===== src/rtl/bayes_seq_pkg.sv =====
// Package: bayes_seq_pkg
// Shared types and constants for the Bayesian inference sequencer.
//   state_e     : sequencer FSM states
//   mode_e      : datapath arithmetic domain (stochastic bitstream or log sum)
//   LFSR_TAPS   : Galois feedback mask of the 16-bit random source
//   max_u()     : unsigned maximum, usable in constant expressions
//   score_w()   : width of a class score (wide enough for the log-domain
//                 sum and for a full stochastic bit count)
package bayes_seq_pkg;

  typedef enum logic [2:0] {
    IDLE  = 3'd0,
    SETUP = 3'd1,
    RUN   = 3'd2,
    CMP   = 3'd3,
    DONE  = 3'd4
  } state_e;

  typedef enum logic {
    STOCH = 1'b0,
    LOG   = 1'b1
  } mode_e;

  // x^16 + x^14 + x^13 + x^11 + 1, right-shifting Galois form.
  localparam logic [15:0] LFSR_TAPS = 16'hB400;

  function automatic int unsigned max_u(input int unsigned a, input int unsigned b);
    return (a > b) ? a : b;
  endfunction

  function automatic int unsigned score_w(input int unsigned m, input int unsigned n_bits);
    return max_u(m, $clog2(n_bits + 1));
  endfunction

endpackage : bayes_seq_pkg


===== src/rtl/bayes_lfsr.sv =====
// Module: bayes_lfsr
// 16-bit right-shifting Galois LFSR providing the random comparator word for
// the stochastic-computing datapath.
//   clk_i   in  1  clock
//   rst_ni  in  1  async active-low reset, state returns to SEED
//   load_i  in  1  reload SEED (has priority over en_i)
//   en_i    in  1  advance one step this cycle
//   rnd_o   out M  low M bits of the current state
module bayes_lfsr
  import bayes_seq_pkg::*;
#(
  parameter int unsigned M    = 8,
  parameter logic [15:0] SEED = 16'hACE1
) (
  input  logic         clk_i,
  input  logic         rst_ni,
  input  logic         load_i,
  input  logic         en_i,
  output logic [M-1:0] rnd_o
);

  logic [15:0] lfsr_q;
  logic [15:0] lfsr_d;

  // NOTE: combinational blocks give every target a default first so no path
  // leaves a signal unassigned and a latch is never inferred.
  always_comb begin
    lfsr_d = lfsr_q;
    if (load_i) begin
      lfsr_d = SEED;
    end else if (en_i) begin
      // Shift out bit 0; when it was set, fold the tap mask back in.
      lfsr_d = (lfsr_q >> 1) ^ (lfsr_q[0] ? LFSR_TAPS : 16'h0000);
    end
  end

  // NOTE: sequential state uses non-blocking assignments so every flop samples
  // the pre-edge values, independent of statement order across blocks.
  always_ff @(posedge clk_i or negedge rst_ni) begin
    if (!rst_ni) begin
      lfsr_q <= SEED;
    end else begin
      lfsr_q <= lfsr_d;
    end
  end

  assign rnd_o = lfsr_q[M-1:0];

endmodule : bayes_lfsr


===== src/rtl/bayes_inference_seq.sv =====
// Module: bayes_inference_seq
// Sequences one Bayesian inference over the stochastic/log likelihood array.
// For every hypothesis class it presents the class index, lets the RRAM read
// settle, runs the per-row datapath (a full stochastic bitstream, or a single
// log-domain sample), scores the class from the end-of-chain output and keeps
// the running arg-max. The winner is offered on a valid/ready handshake.
//
// Ports
//   clk_i           in   1        clock
//   rst_ni          in   1        async active-low reset
//   start_i         in   1        start pulse, honoured in IDLE only
//   mode_i          in   1        0 = stochastic, 1 = log domain; latched at start
//   class_o         out  CLS_W    class/column under evaluation
//   stoch_log_o     out  1        latched mode to the datapath
//   inference_o     out  1        datapath enable (SETUP and RUN)
//   rnd_o           out  M        random word for the comparator inputs
//   bit_next_i      in   1        end-of-chain stochastic bit
//   data_next_i     in   M        end-of-chain log-domain sum
//   busy_o          out  1        high from start accept until handshake completes
//   result_valid_o  out  1        result available
//   result_ready_i  in   1        consumer accepts result
//   result_class_o  out  CLS_W    winning class
//   result_score_o  out  SCORE_W  winning score, zero-extended
//
// Timing per class: SETTLE cycles in SETUP, L cycles in RUN (L = N_BITS in
// stochastic mode, 1 in log mode), one CMP cycle. result_valid_o therefore
// rises N_CLASS*(SETTLE+L+1)+1 cycles after the cycle in which start_i was
// accepted. N_CLASS must be at least 2 and SETTLE at least 1.
module bayes_inference_seq
  import bayes_seq_pkg::*;
#(
  parameter  int unsigned M       = 8,
  parameter  int unsigned N_CLASS = 4,
  parameter  int unsigned N_BITS  = 255,
  parameter  int unsigned SETTLE  = 2,
  parameter  logic [15:0] SEED    = 16'hACE1,
  localparam int unsigned CLS_W   = $clog2(N_CLASS),
  localparam int unsigned CNT_W   = $clog2(N_BITS + 1),
  localparam int unsigned SCORE_W = score_w(M, N_BITS)
) (
  input  logic               clk_i,
  input  logic               rst_ni,
  input  logic               start_i,
  input  logic               mode_i,
  output logic [CLS_W-1:0]   class_o,
  output logic               stoch_log_o,
  output logic               inference_o,
  output logic [M-1:0]       rnd_o,
  input  logic               bit_next_i,
  input  logic [M-1:0]       data_next_i,
  output logic               busy_o,
  output logic               result_valid_o,
  input  logic               result_ready_i,
  output logic [CLS_W-1:0]   result_class_o,
  output logic [SCORE_W-1:0] result_score_o
);

  // One timer serves both the settle wait and the bitstream length.
  localparam int unsigned TMR_W = max_u(CNT_W, $clog2(SETTLE + 1));

  // ---------------------------------------------------------------------------
  // State
  // ---------------------------------------------------------------------------
  state_e             state_q,      state_d;
  mode_e              mode_q,       mode_d;
  logic [CLS_W-1:0]   class_q,      class_d;
  logic [TMR_W-1:0]   timer_q,      timer_d;
  logic [SCORE_W-1:0] cnt_q,        cnt_d;
  logic [SCORE_W-1:0] best_score_q, best_score_d;
  logic [CLS_W-1:0]   best_class_q, best_class_d;

  logic start_accept;
  logic settle_last;
  logic bits_last;
  logic class_last;
  logic lfsr_en;

  assign start_accept = (state_q == IDLE) && start_i;
  assign settle_last  = (timer_q == TMR_W'(SETTLE - 1));
  assign bits_last    = (timer_q == TMR_W'(N_BITS - 1));
  assign class_last   = (class_q == CLS_W'(N_CLASS - 1));

  // The random stream moves only while a stochastic bitstream is running, so
  // every class sees a contiguous, reproducible slice of the sequence.
  assign lfsr_en = (state_q == RUN) && (mode_q == STOCH);

  // ---------------------------------------------------------------------------
  // Random source
  // ---------------------------------------------------------------------------
  bayes_lfsr #(
    .M    (M),
    .SEED (SEED)
  ) u_lfsr (
    .clk_i  (clk_i),
    .rst_ni (rst_ni),
    .load_i (start_accept),
    .en_i   (lfsr_en),
    .rnd_o  (rnd_o)
  );

  // ---------------------------------------------------------------------------
  // FSM: state register
  // ---------------------------------------------------------------------------
  always_ff @(posedge clk_i or negedge rst_ni) begin
    if (!rst_ni) begin
      state_q <= IDLE;
    end else begin
      state_q <= state_d;
    end
  end

  // ---------------------------------------------------------------------------
  // FSM: next state
  // ---------------------------------------------------------------------------
  always_comb begin
    state_d = state_q;
    unique case (state_q)
      IDLE:    if (start_i)                      state_d = SETUP;
      SETUP:   if (settle_last)                  state_d = RUN;
      RUN:     if (mode_q == LOG || bits_last)   state_d = CMP;
      CMP:     state_d = class_last ? DONE : SETUP;
      // A start request in the handshake cycle is dropped: we land in IDLE
      // and only a later start_i is seen there.
      DONE:    if (result_ready_i)               state_d = IDLE;
      default: state_d = IDLE;
    endcase
  end

  // ---------------------------------------------------------------------------
  // FSM: outputs
  // ---------------------------------------------------------------------------
  always_comb begin
    busy_o         = 1'b0;
    inference_o    = 1'b0;
    result_valid_o = 1'b0;
    unique case (state_q)
      IDLE:    ;
      SETUP,
      RUN:     begin
                 busy_o      = 1'b1;
                 inference_o = 1'b1;
               end
      CMP:     busy_o = 1'b1;
      DONE:    begin
                 busy_o         = 1'b1;
                 result_valid_o = 1'b1;
               end
      default: ;
    endcase
  end

  assign class_o        = class_q;
  assign stoch_log_o    = (mode_q == LOG);
  assign result_class_o = best_class_q;
  assign result_score_o = best_score_q;

  // ---------------------------------------------------------------------------
  // Datapath: mode latch, class index, timer, score and running best
  // ---------------------------------------------------------------------------
  always_comb begin
    mode_d       = mode_q;
    class_d      = class_q;
    timer_d      = timer_q;
    cnt_d        = cnt_q;
    best_score_d = best_score_q;
    best_class_d = best_class_q;

    unique case (state_q)
      IDLE: begin
        if (start_i) begin
          mode_d       = mode_e'(mode_i);
          class_d      = '0;
          timer_d      = '0;
          cnt_d        = '0;
          best_score_d = '0;
          best_class_d = '0;
        end
      end

      SETUP: begin
        cnt_d   = '0;
        timer_d = settle_last ? '0 : timer_q + 1'b1;
      end

      RUN: begin
        if (mode_q == LOG) begin
          cnt_d   = SCORE_W'(data_next_i);
          timer_d = '0;
        end else begin
          // cnt cannot wrap: SCORE_W holds N_BITS.
          cnt_d   = cnt_q + SCORE_W'(bit_next_i);
          timer_d = bits_last ? '0 : timer_q + 1'b1;
        end
      end

      CMP: begin
        // Strict compare: on a tie the earlier (lower) class stays the winner.
        if (cnt_q > best_score_q) begin
          best_score_d = cnt_q;
          best_class_d = class_q;
        end
        if (!class_last) begin
          class_d = class_q + 1'b1;
        end
        timer_d = '0;
      end

      DONE: ;

      default: ;
    endcase
  end

  // NOTE: every register here, score and best included, has an explicit async
  // reset value so an aborted sweep can never leak a partial result.
  always_ff @(posedge clk_i or negedge rst_ni) begin
    if (!rst_ni) begin
      mode_q       <= STOCH;
      class_q      <= '0;
      timer_q      <= '0;
      cnt_q        <= '0;
      best_score_q <= '0;
      best_class_q <= '0;
    end else begin
      mode_q       <= mode_d;
      class_q      <= class_d;
      timer_q      <= timer_d;
      cnt_q        <= cnt_d;
      best_score_q <= best_score_d;
      best_class_q <= best_class_d;
    end
  end

endmodule : bayes_inference_seq


===== config.mk =====
export PLATFORM = ihp-sg13g2
export DESIGN_NAME = bayes_inference_seq
export DESIGN_NICKNAME = d
export VERILOG_FILES = /design/src/rtl/bayes_seq_pkg.sv /design/src/rtl/bayes_lfsr.sv /design/src/rtl/bayes_inference_seq.sv
export SDC_FILE = /design/constraint.sdc
export NUM_CORES = 1
export LEC_CHECK = 0
export BUFFER_PORTS_ARGS = -buffer_cell sg13g2_buf_2
export CORE_MARGIN = 35
export CORE_UTILIZATION = 40
export CTS_BUF_LIST = sg13g2_buf_4
export CTS_CLUSTER_DIAMETER = 30
export DETAILED_ROUTE_END_ITERATION = 10
export PLACE_DENSITY = 0.63
export SYNTH_ARGS = -nofsm -noshare
export SYNTH_HDL_FRONTEND = slang
export SYNTH_SLANG_ARGS = --single-unit
export TNS_END_PERCENT = 20

===== constraint.sdc =====
create_clock -name clk_i -period 1.9 [get_ports clk_i]
set_input_delay 0.095 -clock clk_i [delete_from_list [all_inputs] [get_ports clk_i]]
set_output_delay 0.095 -clock clk_i [all_outputs]
set_load 0.01 [all_outputs]

==> Yosys cells after proc, flatten, opt, wreduce, memory -nomap -nowiden <==
Index checks and enable logic that the tools add are counted.
{ "classes": {"addsub": 3, "n_mul": 0, "div_mod_pow": 0, "order_cmp": 1, "n_eq_ne": 13, "n_shift": 0, "n_mux": 26, "n_bitwise": 2, "reduce_logical": 16} }
{ "op_table": {"columns": ["op", "count"], "rows": [
  ["$mux W16", 3],
  ["$mux W8", 6],
  ["$pmux W8 S4", 1],
  ["$pmux W8 S3", 1],
  ["$pmux W8 S2", 1],
  ["$xor A15 B16 Y16", 1],
  ["$mux W3", 5],
  ["$pmux W3 S5", 1],
  ["$ne A2 B2 Y1 const B", 5],
  ["$add A8 B1 Y8", 1],
  ["$add A8 B1 Y8 const B", 1],
  ["$eq A8 B1 Y1 const B", 1],
  ["$eq A8 B8 Y1 const B", 1],
  ["$gt A8 B8 Y1", 1],
  ["$pmux W2 S2", 2],
  ["$eq A3 B2 Y1 const B", 2],
  ["$mux W2", 3],
  ["$reduce_and A2 Y1", 3],
  ["$reduce_and A3 Y1", 2],
  ["$reduce_and A4 Y1", 1],
  ["$reduce_bool A2 Y1", 2],
  ["$reduce_bool A4 Y1", 1],
  ["$reduce_or A4 Y1", 1],
  ["$eq A3 B1 Y1 const B", 1],
  ["11 further kinds", 14]
]} }
{ "word_totals": {"reg_bits": 48, "latchBits": 0, "ram_bits": 0, "romBits": 0, "wordCells": 69, "memories": 0} }

==> Depth between registers and ports, before layout <==
Gate-level depths: netlist (run 1).
{ "depth": {"word_depth": 4, "ltp_mapped": 7, "depth_no_buf": 6} }

==> By module <==
From an unflattened synthesis (run 1), not the netlist that was laid out.
{ "unflattened": {"cells_unflattened": 291, "hier_area_um2": 4631.9} }
{ "modules_own_cells": {"columns": ["mod", "instances", "cells_each", "area_per_inst_um2", "seq_area_each_um2"], "rows": [
  ["bayes_inference_seq", 1, 209, 3216.6, 1567.6],
  ["bayes_lfsr", 1, 82, 1415.2, 783.8]
]} }

==> Worst setup path before layout (run 1) <==
No wires, ideal clock.
{ "synth_timing": {"kind": "reg2reg", "start": "register cnt_q[5]", "end": "register best_class_q[0] (netlist: result_class_o[0])", "setup_ns": 0.122, "arrival_ns": 0.966, "required_time_ns": 1.778, "slack_ns": 0.812, "stages_incl_launch_ff": 8, "path_buffers": 1, "period_less_slack_ns": 1.088, "cell_sequence": "dfrbpq_1 > xnor2_1 > nand4_1 > nand2_1 > o21ai_1 > a21oi_1 > buf_4 > mux2_1"} }
{ "synth_via": {"elab_chain_len": 3} }
{ "synth_lines": {"columns": ["item", "line", "text"], "rows": [
  ["start, declared", "bayes_inference_seq.sv:68", "logic [SCORE_W-1:0] cnt_q, cnt_d;"],
  ["start signal, assigned", "bayes_inference_seq.sv:228", "cnt_q <= cnt_d;"],
  ["$gt A8 B8 Y1", "bayes_inference_seq.sv:198", "if (cnt_q > best_score_q) begin"],
  ["$ne A2 B2 Y1 (no line)", null, null],
  ["$reduce_and A3 Y1 (no line)", null, null],
  ["end signal, assigned", "bayes_inference_seq.sv:230", "best_class_q <= best_class_d;"],
  ["end, declared", "bayes_inference_seq.sv:70", "logic [CLS_W-1:0] best_class_q, best_class_d;"]
]} }
No other way between the ends.
A chain may end at the register's enable or synchronous reset.

==> Worst setup path in the final report (run 1) <==
{ "layout_timing": {"start": "register cnt_q[5]", "end": "register best_class_q[1] (netlist: result_class_o[1])"} }
Same word-level chain as after synthesis.

==> results of run 1 <==
[where the power goes]
| group | total, uW | internal, uW | switching, uW |
|---|---|---|---|
| sequential | 2060 | 1840 | 217 |
| combinational | 1300 | 622 | 674 |
| clock | 386 | 174 | 211 |
| total | 3740 | 2640 | 1100 |
[cell usage after synthesis (all sizes together)]
cell / count
a21o: 3
a21oi: 10
a22oi: 3
and2: 20
and3: 1
and4: 1
buf: 20
dfrbpq: 48
inv: 16
mux2: 11
nand2: 23
nand2b: 8
nand3: 21
nand3b: 2
nand4: 6
nor2: 19
nor2b: 9
nor3: 5
nor4: 2
o21ai: 34
or2: 2
or3: 1
xnor2: 12
xor2: 9
[worst min-delay path by stage]
stage	startpoint	endpoint	slack, ns
after floorplan	result_ready_i	state_q[2]$_DFFE_PN0P_	0.18
after global placement	result_ready_i	state_q[2]$_DFFE_PN0P_	0.24
after detailed placement	result_ready_i	state_q[2]$_DFFE_PN0P_	0.24
after CTS	mode_i	stoch_log_o$_DFFE_PN0P_	0.04
after global routing	mode_i	stoch_log_o$_DFFE_PN0P_	0.04
final	mode_i	stoch_log_o$_DFFE_PN0P_	0.06
[state kept, by name (all words and copies together) (netlist names)]
signal          count
u_lfsr.lfsr_q      16
cnt_q               8
result_score_o      8
timer_q             8
state_q             3
class_o             2
result_class_o      2
stoch_log_o         1
[what timing repair did]
| item | CTS | global route |
|---|---|---|
| hold endpoints to repair | 1 | 0 |
| resized for setup | 0 | 0 |
| hold buffers | 1 | 0 |
[critical path, cell delays in order (launching register included)]
cell and delay (ns):
dfrbpq_1 0.27, xnor2_1 0.13, nand4_1 0.15, nand2_1 0.07
o21ai_1 0.07, a21oi_1 0.20, buf_1 0.22, mux2_1 0.20
[layer usage]
| layer | GRT usage | share of wire |
|---|---|---|
| Metal5 | 0 | 0 |
| Metal4 | 0 | 0.011 |
| Metal3 | 0.0590 | 0.45 |
| Metal2 | 0.0870 | 0.54 |
[layout make-up]
class,count,share of cell area
sequential,48,0.460
multi-input combinational,202,0.400
timing repair buffer,58,0.0979
clock buffer,9,0.0255
inverter,16,0.0170
[stage by stage]
step	utilization	worst slack [ns]
after floorplan	-	0.812
after global placement	0.453	0.530
after detailed placement	0.453	0.484
after CTS	0.466	0.463
after global routing	0.466	0.336
final	0.466	0.453
[cells by family (layout without fill, tap and decap cells)]
group                  Yosys count  in the layout  synth area share
AO/OA/AOI/OAI                   50             50             0.101
flip-flops                      48             48             0.504
AND/OR/NAND/NOR                120            120             0.230
XOR/XNOR                        21             21            0.0653
buffers and inverters           36             83            0.0572
multiplexers                    11             11            0.0428
[placed cells by master (no fill, tap or decap), types with 10 or more instances in the layout]
| cell type | instances |
|---|---|
| nand3_1 | 21 |
| inv_1 | 16 |
| buf_1 | 18 |
| and2_1 | 20 |
| nor2_1 | 18 |
| buf_2 | 39 |
| xnor2_1 | 12 |
| o21ai_1 | 34 |
| mux2_1 | 11 |
| a21oi_1 | 10 |
| dfrbpq_1 | 48 |
| nand2_1 | 23 |
==> results.cfg, run 1 <==
[critical_path]
worstSetupPathType = flop to flop
crit_required_ns = 2.01
path_max_fanout = 7
worstSetupStartpointType = flop
cp.arrival_ns = 1.56
r2r-start = cnt_q[5]$_DFFE_PN0P_
reg2regPathDepth = 7
r2r-end = result_class_o[1]$_DFFE_PN0P_
crit_path_end_kind = flop
crit_end = result_class_o[1]$_DFFE_PN0P_
crit_start = cnt_q[5]$_DFFE_PN0P_
rrSetupSlack_ns = 0.45

[synth]
netlist.top_cell.by_area = dfrbpq_1
synth_top_cell_area_share = 0.504
synth-seq-cells = 48
synth_cell_types = 29
netlist_top_cells_area = dfrbpq_1 (50%), o21ai_1 (6.6%), mux2_1 (4.3%)
synth_area_per_cell_sq_um = 16.3
synth_area_sq_mm = 0.00466
synthCells = 286
synth_warnings = 1
yosysSeqAreaShare = 0.504
syn_nets = 300

[worst_hold_path]
min_path_type = input port to flop
hold_depth = 2

[placed_design]
placed_cells = 323
place_hpwl_mm = 6.61
gp_congestion = 0.504
io_buffers = 37
place_area_sq_mm = 0.00497

[routing]
metal3_length_mm = 3.73
wl_metal2_mm = 4.48
drcViolationCount = 0
num_vias = 1990
metal4WireLength_um = 90
firstDrtPassIters = 4
drt_iter0_drc = 57
wire_per_inst_um = 24.9
avgViaCountPerCell = 5.98
wl_mm = 8.30
final_antenna_net_count = 0

[die]
die_x_um = 178
rows = 27
initial_core_util = 0.425
die_h_um = 178
taps = 0
dieArea_sq_mm = 0.0317
io_pins = 38
core_area_sq_mm = 0.0110

[timing]
drv_fanout = 0
min_period_ns = 1.45
fin_crit_sh = 0.761
drv_slew = 0
setup_viol = 0
timing.fmax_ghz = 0.691
tightest_slew_ns = 0.356
worst_clock_skew_ns = 0.00474
rsz0062_at_grt = no
hold_ws_ns = 0.0570
setup_tns_ns = 0
slew_headroom = 0.858
hold_viol = 0

[pwr]
p_leak_uw = 0.386
p_per_area_mw_per_mm2 = 730
peakVddDrop_mv = 11.7
fin_total_pwr_uw = 3740

[clock_network]
h-tree-depth = 3
path_clk_slew_ns = 0.05
cts.path.max_buffers = 2
cts_root_buf = buf_4
cts_setup_buffers = 0
cts_tree = built
cts_buffers = 9
clock_latency_ns = 0.23
cts_sinks = 48

[layout]
n_fill_cell = 669
area_growth_pct = 9.68
multi_input_area_sq_mm = 0.00205
drive_gt1_frac = 0.156
n_antenna_cell = 0
layout.nets = 349
finalInstanceArea_sq_mm = 0.00512
fin_cells = 333
seqCellArea_sq_mm = 0.00235

[grt]
grt_pass1_vias = 1954
grt_antenna_before_repair = 0
grt_overflow = 0
grt_pass1_wl_mm = 12.5
grt_usage = 0.0358
grt_max_degree = 9

[job]
maxCapViolations = 0

[status]
status = finished clean
No activity file was read; power rests on OpenSTA's default activity.
==> inputs of run 2 (changes only) <==
ABC_AREA = 1   (was unset)
clock period = 1.41 ns   (was 1.9 ns; I/O delays follow)
==> results.cfg, run 2 <==
[pwr]
pwr-share-clk = 0.111
internal_power_uw = 3200
p_leak_uw = 0.405
p_seq_frac = 0.563
p_switching_uw = 1440
p_sw_frac = 0.310
combPwrFrac = 0.325
peakVddDrop_mv = 20.9
p_per_area_mw_per_mm2 = 879
fin_total_pwr_uw = 4640

[grt]
grt_antenna_before_repair = 0
grt_pass1_vias = 2283
grt_pass1_wl_mm = 14.2
grt_usage = 0.0400
grt_max_degree = 9
grt_overflow = 0

[placed_design]
gp_congestion = 0.506
io_buffers = 37
place_hpwl_mm = 7.37
place_area_sq_mm = 0.00513
placed_cells = 379

[critical_path]
path_buf_inv = 3
critPathMaxStageDelay_ns = 0.23
cp.arrival_ns = 1.38
crit_path_end_kind = flop
crit_start = cnt_q[0]$_DFFE_PN0P_
slowest_stage = dfrbpq_1
crit_required_ns = 1.52
path_max_fanout = 6
crit_path_frequent_cell = nand2_1
r2r-start = cnt_q[0]$_DFFE_PN0P_
worstSetupStartpointType = flop
worstSetupPathType = flop to flop
crit_family = simple AND/OR/NAND/NOR gates
crit_chain = inv_1, nand2_1, nand4_1, nor2b_1, a21oi_1, nand2_1, buf_1, buf_1, nand3_1, nand2_1

[worst_hold_path]
min_from = data_next_i[0]
min_path_type = input port to flop

[clock_network]
clock_latency_ns = 0.23
path_clk_slew_ns = 0.05
cts_tree = built
cts_buffers = 9
cts.path.max_buffers = 2
cts_root_buf = buf_4
cts_sinks = 48
h-tree-depth = 3

[layout]
layout.nets = 405
fin_util = 0.460
layout_commonest_cell = nand2_1
drive_gt1_frac = 0.180
largest-register = u_lfsr.lfsr_q
largest_reg_flops = 16
area_growth_pct = 11.6
fin_cells = 389
finalInstanceArea_sq_mm = 0.00528
n_antenna_cell = 0
layout_common_cells = nand2_1 (65), dfrbpq_1 (48), inv_1 (43)

[routing]
drcViolationCount = 0
wire_per_inst_um = 23.7
firstDrtPassIters = 4
drt_iter0_drc = 82
wl_mm = 9.22
avgViaCountPerCell = 5.67
num_vias = 2205
final_antenna_net_count = 0

[synth]
synth_top_cell_area_share = 0.497
synth_compound_area_frac = 0.0966
synthCells = 332
yosysSeqAreaShare = 0.497
synth_area_sq_mm = 0.00473
synth-simple-area-share = 0.297
netlist.top_cell.by_area = dfrbpq_1
synth_commonest_cells = nand2_1 (65), dfrbpq_1 (48), inv_1 (43), o21ai_1 (40), nor2_1 (37)
synth_xor_area_frac = 0.0276
syn_nets = 346
synth_cell_types = 27
synth_top_flop_cell = dfrbpq_1
yosys.cell_count.top_type = nand2_1
synth_comb_area_leader = simple AND/OR/NAND/NOR gates
synthMuxAreaShare = 0.00383
netlist_top_cells_area = dfrbpq_1 (50%), nand2_1 (10%), o21ai_1 (7.7%)
synth_warnings = 1
synth-seq-cells = 48
synth_area_per_cell_sq_um = 14.3

[timing]
timing.fmax_ghz = 0.790
min_period_ns = 1.27
drv_slew = 0
worst_clock_skew_ns = 0.00354
drv_fanout = 0
setup_tns_ns = 0
rsz0062_at_grt = no
fin_crit_sh = 0.898
tightest_slew_ns = 0.218
hold_viol = 0
setup_viol = 0
slew_headroom = 0.913

[die]
taps = 0
initial_core_util = 0.412
io_pins = 38
die_x_um = 179
die_h_um = 179
rows = 28
core_area_sq_mm = 0.0115
dieArea_sq_mm = 0.0320

[job]
maxCapViolations = 0

[status]
status = finished clean
## run 2: changes by cell type after synthesis, sizes merged, moves of 7 or more
cell | previous run | this run
nor2 | 19 | 43
nand2 | 23 | 71
and2 | 20 | 0
inv | 16 | 47
xor2 | 9 | 2
mux2 | 11 | 1
buf | 20 | 13
## run 2: kinds of logic (layout without fill, tap and decap cells)
logic type / Yosys count / count (layout)
mux: 1 / 1
simple gates: 165 / 165
xor+xnor: 9 / 9
compound gates: 49 / 49
buf+inv: 60 / 117
flops: 48 / 48
## run 2: what timing repair did
| action | 4_1_cts | 5_1_grt |
|---|---|---|
| setup buffers | 0 | 0 |
| gates resized for setup | 0 | 0 |
| hold endpoints to repair | 0 | 1 |
| hold buffers | 0 | 1 |
## run 2: metal layers
| metal | wire length, um | global-route usage |
|---|---|---|
| Metal5 | 0 | 0 |
| Metal4 | 85 | 0 |
| Metal3 | 4210 | 0.0676 |
| Metal2 | 4930 | 0.0953 |
## run 2: cell type report
cell class | instances | area, sq um
timing repair buffer | 61 | 521
fill | 720 | 6200
clock buffer | 9 | 131
inverter | 47 | 267
multi-input combinational | 224 | 2010
sequential | 48 | 2350
## run 2: power by group through the flow
stage / clock network (uW) / logic, uW / registers (uW)
floorplan: 0 / 1040 / 2600
global placement: 0 / 1520 / 2630
detailed placement: 0 / 1530 / 2640
CTS: 541 / 1540 / 2610
global route: 590 / 1720 / 2650
finish: 516 / 1510 / 2610
## run 2: worst register-to-register path, stage delays in order (launching register included)
cell and delay, ns:
dfrbpq_1 0.23, inv_1 0.08, nand2_1 0.05, nand4_1 0.13
nor2b_1 0.11, a21oi_1 0.08, nand2_1 0.07, buf_1 0.12
buf_1 0.15, nand3_1 0.09, nand2_1 0.05
## run 2: worst paths after layout
path,endpoint,slack [ns],depth (start not counted)
worst max-delay path,result_class_o[0]$_DFFE_PN0P_,0.14,10
worst max register to register,result_class_o[0]$_DFFE_PN0P_,0.14,10
worst min-delay path,cnt_q[0]$_DFFE_PN0P_,0.04,3
min in group asynchronous,u_lfsr.lfsr_q[1]$_DFFE_PN0P_,0.06,1
worst min register to register,u_lfsr.lfsr_q[9]$_DFFE_PN0P_,0.28,1
max in group asynchronous,result_score_o[0]$_DFFE_PN0P_,0.88,3
## run 2: stage by stage
step / setup WS, ns / hold slack [ns]
6_report: 0.144 / 0.0359
5_1_grt: 0.0188 / 0.0315
4_1_cts: 0.128 / 0.00512
3_5_place_dp: 0.159 / 0.252
3_3_place_gp: 0.168 / 0.252
2_1_floorplan: 0.436 / 0.168
==> inputs of run 3 (changes only) <==
ABC_AREA = unset   (was 1)
==> results.cfg, run 3 (synthesized netlist as in run 1, its figures left out) <==
[routing]
final_antenna_net_count = 0
drt_iter0_drc = 90
drcViolationCount = 0
wl_mm = 8.49
firstDrtPassIters = 4
num_vias = 2004
avgViaCountPerCell = 5.88
wire_per_inst_um = 24.9

[die]
rows = 27
taps = 0
io_pins = 38
core_area_sq_mm = 0.0110
die_h_um = 178
die_x_um = 178
dieArea_sq_mm = 0.0317
initial_core_util = 0.425

[placed_design]
io_buffers = 37
gp_congestion = 0.506
place_hpwl_mm = 6.74
placed_cells = 331

[timing]
drv_slew = 0
slew_headroom = 0.900
rsz0062_at_grt = no
setup_tns_ns = 0
fin_crit_sh = 0.890
hold_ws_ns = 0.0298
drv_fanout = 0
tightest_slew_ns = 0.250
min_period_ns = 1.26
hold_viol = 0
timing.fmax_ghz = 0.797
worst_clock_skew_ns = 0.00471
setup_viol = 0

[layout]
fin_cells = 341
largest-register = u_lfsr.lfsr_q
area_growth_pct = 11.3
drive_gt1_frac = 0.161
n_fill_cell = 678
layout.nets = 357
n_antenna_cell = 0
layout_commonest_cell = dfrbpq_1
layout_common_cells = dfrbpq_1 (47), buf_2 (39), o21ai_1 (34)
largest_reg_flops = 16

[grt]
grt_max_degree = 9
grt_overflow = 0
grt_usage = 0.0365
grt_pass1_wl_mm = 13.0
grt_antenna_before_repair = 0
grt_pass1_vias = 2044

[clock_network]
path_clk_slew_ns = 0.05
cts_sinks = 48
h-tree-depth = 3
cts_setup_buffers = 0
cts_root_buf = buf_4
cts.path.max_buffers = 2
cts_buffers = 9
cts_tree = built
clock_latency_ns = 0.23

[pwr]
p_switching_uw = 1510
fin_total_pwr_uw = 5100
p_leak_uw = 0.380
peakVddDrop_mv = 12.8
p_per_area_mw_per_mm2 = 982
internal_power_uw = 3580
p_sw_frac = 0.297
pwr-share-clk = 0.103
combPwrFrac = 0.357
p_seq_frac = 0.540

[critical_path]
r2r-start = cnt_q[5]$_DFFE_PN0P_
cp.arrival_ns = 1.37
worstSetupStartpointType = flop
rrSetupSlack_ns = 0.15
reg2regPathDepth = 7
worstSetupPathType = flop to flop
path_max_fanout = 7
crit_required_ns = 1.53
crit_path_end_kind = flop
crit_end = result_class_o[1]$_DFFE_PN0P_
crit_start = cnt_q[5]$_DFFE_PN0P_
r2r-end = result_class_o[1]$_DFFE_PN0P_

[status]
status = finished clean

[job]
maxCapViolations = 0

[worst_hold_path]
min_path_type = input port to flop
==> run 3: cell types whose count changed in the layout (fill, tap and decap cells not counted), sizes merged, moves of 3 or more <==
cell	before	now
nor3	8	5
xnor2	7	12
mux2	1	11
and2	0	20
nand2	71	23
a21oi	5	10
xor2	2	9
inv	47	16
nor2	43	19
buf	69	74
o21ai	40	34
nor2b	3	9
==> run 3: power by group through the flow <==
stage          Clock (uW)  Sequential (uW)  Combinational (uW)
2_1_floorplan           0             2740                1330
4_1_cts               549             2760                1850
6_report              525             2750                1820
5_1_grt               591             2800                2030
3_5_place_dp            0             2780                1840
3_3_place_gp            0             2770                1820
==> run 3: through the flow <==
step	util	worst slack, ns	instance area [sq um]
after floorplan	-	0.322	4660
final	0.473	0.155	5190
after CTS	0.473	0.104	5190
after detailed placement	0.459	0.135	5040
after global placement	0.459	0.201	5030
after global routing	0.473	0.0593	5190
==> run 3: worst max-delay path, cell delays in order (launching register included) <==
cell and delay [ns]:
dfrbpq_1 0.27, xnor2_1 0.13, nand4_1 0.16, nand2_1 0.07
o21ai_1 0.07, a21oi_1 0.09, buf_1 0.16, mux2_1 0.19
==> run 3: repair_timing <==
action | 4_1_cts | 5_1_grt
hold buffers | 1 | 0
hold endpoints to repair | 1 | 0
resized for setup | 0 | 1
endpoints found under the setup margin | 0 | 2
==> run 3: area by class of cell <==
type / count / area, sq um / share of cell area
clock buffers: 9 / 131 / 0.0252
inverters: 16 / 87.1 / 0.0168
multi-input cells: 202 / 2050 / 0.394
flip-flops and latches: 48 / 2350 / 0.453
repair buffers: 66 / 573 / 0.110
==> run 3: per-layer routing <==
metal,GRT usage,wire length [um]
Metal2,0.0888,4610
Metal4,0,60
Metal5,0,0
Metal3,0.0601,3810
==> run 3: how the worst min path moves through the flow <==
| stage | cells after the start | end | startpoint |
|---|---|---|---|
| 2_1_floorplan | 1 | state_q[2]$_DFFE_PN0P_ | result_ready_i |
| 3_3_place_gp | 2 | state_q[2]$_DFFE_PN0P_ | result_ready_i |
| 3_5_place_dp | 2 | state_q[2]$_DFFE_PN0P_ | result_ready_i |
| 4_1_cts | 2 | stoch_log_o$_DFFE_PN0P_ | mode_i |
| 5_1_grt | 2 | stoch_log_o$_DFFE_PN0P_ | mode_i |
| 6_report | 2 | stoch_log_o$_DFFE_PN0P_ | mode_i |
